File: src/rtl/mux2_rr_arbiter.sv
// Two-requester round-robin arbiter that owns the select line of a shared 2:1 data mux.
// Grants are held per request, optionally pre-empted under contention, with one dead cycle per handover.
module mux2_rr_arbiter #(
  parameter int WIDTH    = 8,
  parameter int MAX_HOLD = 8
) (
  input  logic             clk,
  input  logic             rst,
  input  logic             req0,
  input  logic             req1,
  input  logic [WIDTH-1:0] din0,
  input  logic [WIDTH-1:0] din1,
  output logic             gnt0,
  output logic             gnt1,
  output logic             sel,
  output logic [WIDTH-1:0] dout,
  output logic             dout_valid,
  output logic             busy
);

  localparam int              HW         = (MAX_HOLD > 32'sd0) ? $clog2(MAX_HOLD + 32'sd1) : 32'sd1;
  localparam bit              PREEMPT_EN = (MAX_HOLD != 32'sd0);
  localparam logic [HW-1:0]   HOLD_MAX   = HW'(MAX_HOLD);
  localparam logic [HW-1:0]   HOLD_ONE   = HW'(1);
  localparam logic [HW-1:0]   HOLD_ZERO  = HW'(0);

  typedef enum logic [1:0] {
    IDLE   = 2'd0,
    GRANT0 = 2'd1,
    GRANT1 = 2'd2
  } state_t;

  state_t          state_r;
  logic            last_r;
  logic [HW-1:0]   hold_cnt_r;
  logic            hold_sat_s;
  logic            preempt0_s;
  logic            preempt1_s;

  // hold_sat_s only ever asserts when pre-emption is enabled
  assign hold_sat_s = PREEMPT_EN && (hold_cnt_r == HOLD_MAX);
  assign preempt0_s = hold_sat_s & req1;
  assign preempt1_s = hold_sat_s & req0;

  assign dout       = sel ? din1 : din0;
  assign dout_valid = (gnt0 & req0) | (gnt1 & req1);

  // Arbitration FSM; every grant change passes through IDLE so handovers leave one dead cycle
  always_ff @(posedge clk) begin
    if (rst) begin
      state_r    <= IDLE;
      gnt0       <= 1'b0;
      gnt1       <= 1'b0;
      sel        <= 1'b0;
      busy       <= 1'b0;
      last_r     <= 1'b1;
      hold_cnt_r <= HOLD_ZERO;
    end else begin
      case (state_r)
        IDLE: begin
          // on a tie the requester that was not served last wins
          if (req0 && (!req1 || last_r)) begin
            state_r    <= GRANT0;
            gnt0       <= 1'b1;
            gnt1       <= 1'b0;
            sel        <= 1'b0;
            busy       <= 1'b1;
            last_r     <= 1'b0;
            hold_cnt_r <= HOLD_ONE;
          end else if (req1) begin
            state_r    <= GRANT1;
            gnt0       <= 1'b0;
            gnt1       <= 1'b1;
            sel        <= 1'b1;
            busy       <= 1'b1;
            last_r     <= 1'b1;
            hold_cnt_r <= HOLD_ONE;
          end else begin
            state_r    <= IDLE;
            gnt0       <= 1'b0;
            gnt1       <= 1'b0;
            busy       <= 1'b0;
          end
        end
        GRANT0: begin
          if (!req0 || preempt0_s) begin
            state_r    <= IDLE;
            gnt0       <= 1'b0;
            gnt1       <= 1'b0;
            busy       <= 1'b0;
            hold_cnt_r <= HOLD_ZERO;
          end else if (PREEMPT_EN && !hold_sat_s) begin
            hold_cnt_r <= hold_cnt_r + HOLD_ONE;
          end else begin
            hold_cnt_r <= hold_cnt_r;
          end
        end
        GRANT1: begin
          if (!req1 || preempt1_s) begin
            state_r    <= IDLE;
            gnt0       <= 1'b0;
            gnt1       <= 1'b0;
            busy       <= 1'b0;
            hold_cnt_r <= HOLD_ZERO;
          end else if (PREEMPT_EN && !hold_sat_s) begin
            hold_cnt_r <= hold_cnt_r + HOLD_ONE;
          end else begin
            hold_cnt_r <= hold_cnt_r;
          end
        end
        default: begin
          state_r    <= IDLE;
          gnt0       <= 1'b0;
          gnt1       <= 1'b0;
          busy       <= 1'b0;
          hold_cnt_r <= HOLD_ZERO;
        end
      endcase
    end
  end

endmodule
File: config.mk
export PLATFORM = asap7
export DESIGN_NAME = mux2_rr_arbiter
export DESIGN_NICKNAME = d
export VERILOG_FILES = /design/src/rtl/mux2_rr_arbiter.sv
export SDC_FILE = /design/constraint.sdc
export NUM_CORES = 1
export LEC_CHECK = 0
export ABC_AREA = 1
export BUFFER_PORTS_ARGS = -buffer_cell BUFx4_ASAP7_75t_R
export CAP_MARGIN = 20
export CORE_MARGIN = 2.5
export CORE_UTILIZATION = 40
export CORNER = TC
export CTS_CLUSTER_DIAMETER = 10
export CTS_CLUSTER_SIZE = 14
export DETAILED_ROUTE_END_ITERATION = 8
export PLACE_DENSITY = 0.74
export SKIP_LAST_GASP = 1
export SLEW_MARGIN = 40
export SYNTH_ARGS = -nofsm -noshare
export SYNTH_HDL_FRONTEND = slang
export SYNTH_SLANG_ARGS = --single-unit
export TNS_END_PERCENT = 30
File: constraint.sdc
# times in ps, capacitances in fF
create_clock -name clk -period 605 [get_ports clk]
set_clock_uncertainty 5 [all_clocks]
set_input_delay 121 -clock clk [delete_from_list [all_inputs] [get_ports clk]]
set_output_delay 121 -clock clk [all_outputs]
set_load 1 [all_outputs]
== Yosys cells after proc, flatten, opt, wreduce, memory -nomap -nowiden ==
Index checks and enable logic that the tools add are counted.
Operators by class
  bitwise operators: 5
  reduce and logical (&&, ||, !) cells: 10
  add/sub/neg operators: 1
  muxes and demuxes: 23
  eq/ne operators: 6
Operators by type and width (number)
  two-way mux 4 bit: 5
  one-hot mux 4 bit (3 select lines): 1
  one-hot mux 1 bit (3 select lines): 3
  two-way mux 1 bit: 8
  two-way mux 2 bit: 4
  two-way mux 8 bit: 1
  one-hot mux 2 bit (3 select lines): 1
  adder 4 x 1 -> 4 bit, second input constant: 1
  bitwise AND 1 bit: 4
  equality test 4 bit, second input constant: 1
  != test 2 bit, second input constant: 2
  AND reduction 2 bit: 2
  logical OR 1 bit: 3
  != test 3 bit, second input constant: 1
  equality test 2 x 1 -> 1 bit, second input constant: 1
  equality test 2 bit, second input constant: 1
  zero test 1 bit: 2
  zero test 2 bit: 1
  nonzero test 2 bit: 1
  logical AND 1 bit: 1
  bitwise OR 1 bit: 1
Storage, ports and cells
  logic and storage cells: 52
  flip-flop bits (word level): 11
  input bits: 20
  output and inout bits: 13

== Depth between registers and ports, before layout ==
  word-level depth: 5
  gate-level depth with buffers: 6
  mapped depth without buffers: 6

== Least setup slack after synthesis ==
OpenSTA, ideal clock, no wires.
  path kind: input-to-output
  from: input req0
  to: output dout_valid
  slack: 303.7 ps
  arrival: 175.3 ps
  data required time: 479.0 ps
  stages on the path: 3
  buffers on the path: 0
  path through: INVx1 NOR2x1 AO21x1
Between the ends
  cells in the longest elaborated chain, start to end: 2
Ends and longest elaborated chain
  start: declaration: line 9  | input logic req0,
  bitwise AND 1 bit: line 46  | assign dout_valid = (gnt0 & req0) | (gnt1 & req1);
  bitwise OR 1 bit: line 46
  end: declaration: line 17  | output logic dout_valid,
Every way passes these cells.

== Final worst setup path ==
Same ends and word-level chain as after synthesis.

==> results.yml <==
layout:
  num-fill-cells: 147
  diodes: 0
  final_cells: 153
  multi_input_area_um2: 6.31
  final_common_cell: "BUFx4"
  regArea_um2: 2.62
  area_delta_synth_final_pct: 44.4
  final_util_pct: 63.3
  final_cell_mix: "BUFx4 (32), NAND2x1 (15), AO21x1 (11)"
  nets: 140
  drive_gt1_share_pct: 47.9
critical_path:
  cp_data_arrival_time_ps: 232
  worstSetupPathType: "primary input to output port"
  r2r_cells: 5
  crit_fanout: 3
  r2r_start: "state_r[0]"
  worst_setup_path_end_kind: "output port"
  required_ps: 479
  reg2reg_slack_ps: 400
  startpoint_type: "primary input"
  r2r-end: "gnt1"
sta:
  max_freq_mhz: 2790
  hold_ws_ps: 64.0
  tightest_slew_ps: 80.7
  tns_ps: 0
  maxSlewHeadroom_pct: 74.8
  rsz0062_at_grt: "no"
  maxSlewViolCount: 0
  setup_viol: 0
  period_minus_slack_ps: 358
  final-hold-violation-count: 0
  period_share_pct: 59.2
detailed_routing:
  routed_wl_um: 239
  route.m4.wl_um: 26
  highest_layer: "M5"
  drc: 0
  avgRoutedWirePerCell_um: 1.56
  drtPass1Iterations: 2
  viasPerCell: 4.98
  via_count: 762
  drtAntennaViolNets: 0
  m3_length_um: 104
  drt_iter0_drc: 19
  wl_m2_um: 88
worst_hold_path:
  whs_endpoint: "busy"
  worstHoldStart: "busy"
  hold_depth: 3
  hp-class: "flip-flop to flip-flop"
grt:
  grt_max_degree: 11
  track_usage_pct: 3.05
  grt.overflow.total: 0
  grt_pass1_wl_um: 382
  grt_pass1_vias: 760
cts:
  cts_root_buffer: "BUFx2"
  postCtsSetupBuffers: 0
  clk_latency_ps: 38
  cts_tree: "built"
  cts_num_sinks: 9
  cts_resized: 0
  cts_hold_buffers: 0
  cts_max_level: 1
  clk_pin_slew_ps: 18
  cts_buffer_depth: 2
  cts_buffers: 3
die:
  fp.dieH_um: 9.97
  die_w_um: 9.97
  core_area_um2: 22.6
  die_area_um2: 99.4
  rows: 17
  start_util_pct: 43.8
  boundaryPins: 33
power:
  switching_share_pct: 31.5
  powerDensity_nw_per_um2: 3940
  power.ir.vdd_worst_mv: 1.39
  p_int_mw: 0.0385
  clkPwrFrac_pct: 22.9
  power.switching_mw: 0.0177
  combPwrFrac_pct: 38.4
  leakage_nw: 12.4
  p_seq_share_pct: 38.7
  total_power_mw: 0.0563
placement:
  hpwlAfterDp_um: 219
  portBuffers: 32
  dpl.cell_count: 149
  place.gp.congestion: 0.458
flow_run:
  drv_cap: 0
logic_synthesis:
  synth_cell_types: 20
  ys_seq_area_share_pct: 26.5
  netlist_area_um2: 9.89
  synth_nets: 105
  yosysWarnings: 1
  synth_cells: 85
  synth_seq_cells: 9
  avgSynthCellArea_um2: 0.116
run_status:
  outcome: "completed"
## how the worst max path moves through the flow
stage	from	end	slack, ps	depth (start not counted)
floorplan	req0	dout_valid	304	3
global placement	req0	dout_valid	249	5
detailed placement	req0	dout_valid	248	5
CTS	req0	dout_valid	248	5
global route	req0	dout_valid	244	5
finish	req0	dout_valid	247	5
## registers in the layout, indices dropped and copies added (netlist names)
signal,count
gnt1,1
busy,1
last_r,1
sel,1
state_r,1
hold_cnt_r,4
## area by class of cell
cell class              count  share of cell area [%]
repair buffers             32                    22.9
inverters                  14                    5.52
flip-flops and latches      9                    18.4
clock buffers               4                    2.04
well taps                  34                    6.95
multi-input cells          60                    44.2
## stage by stage
| stage | worst slack, ps | instance area [um2] |
|---|---|---|
| finish | 247 | 14.3 |
| global route | 244 | 14.3 |
| CTS | 248 | 14.3 |
| detailed placement | 248 | 14.0 |
| global placement | 249 | 14.0 |
| floorplan | 304 | 9.89 |
## layer usage
| metal | vias to the layer above | GRT usage, % |
|---|---|---|
| M7 | - | 0 |
| M3 | 38 | 5.57 |
| M1 | 332 | - |
| M2 | 368 | 6.01 |
| M4 | 24 | 1.71 |
| M6 | 0 | 0 |
| M5 | 0 | 1.68 |
## synthesized netlist by cell type
cell type	n	area [um2]
OR2x2	1	0.0875
INVx3	1	0.0729
DFFHQNx1	9	2.62
BUFx3	1	0.0875
INVx8	1	0.146
NAND2x1	15	1.31
NOR3x2	1	0.292
AND2x2	8	0.700
INVx2	3	0.175
NOR2x1	3	0.262
BUFx2	1	0.0729
INVx1	9	0.394
XOR2x2	3	0.481
AOI21x1	8	0.933
OAI21x1	3	0.350
OR3x1	2	0.175
NOR2x2	1	0.146
NAND3x1	2	0.321
NAND2x2	2	0.292
AO21x1	11	0.962
## cell families after synthesis
group | Yosys count | synth area share [%]
AOI/OAI and AO/OA | 22 | 22.7
xor gates and xnor gates | 3 | 4.87
buffers and inverters | 16 | 9.59
DFF | 9 | 26.5
and+or+nand+nor | 35 | 36.3
## power by group through the flow
| stage | Sequential, mW | Clock [mW] | Combinational, mW |
|---|---|---|---|
| 2_1_floorplan | 0.0219 | 0 | 0.0134 |
| 3_3_place_gp | 0.0224 | 0 | 0.0218 |
| 3_5_place_dp | 0.0224 | 0 | 0.0220 |
| 4_1_cts | 0.0218 | 0.0131 | 0.0220 |
| 5_1_grt | 0.0218 | 0.0137 | 0.0229 |
| 6_report | 0.0218 | 0.0129 | 0.0216 |
## worst max-delay path, stage by stage
cell and delay [ps]:
BUFx4 24, INVx1 16, NOR2x1 18, AO21x1 27, BUFx4 26
(Power assumes the default switching activity.)
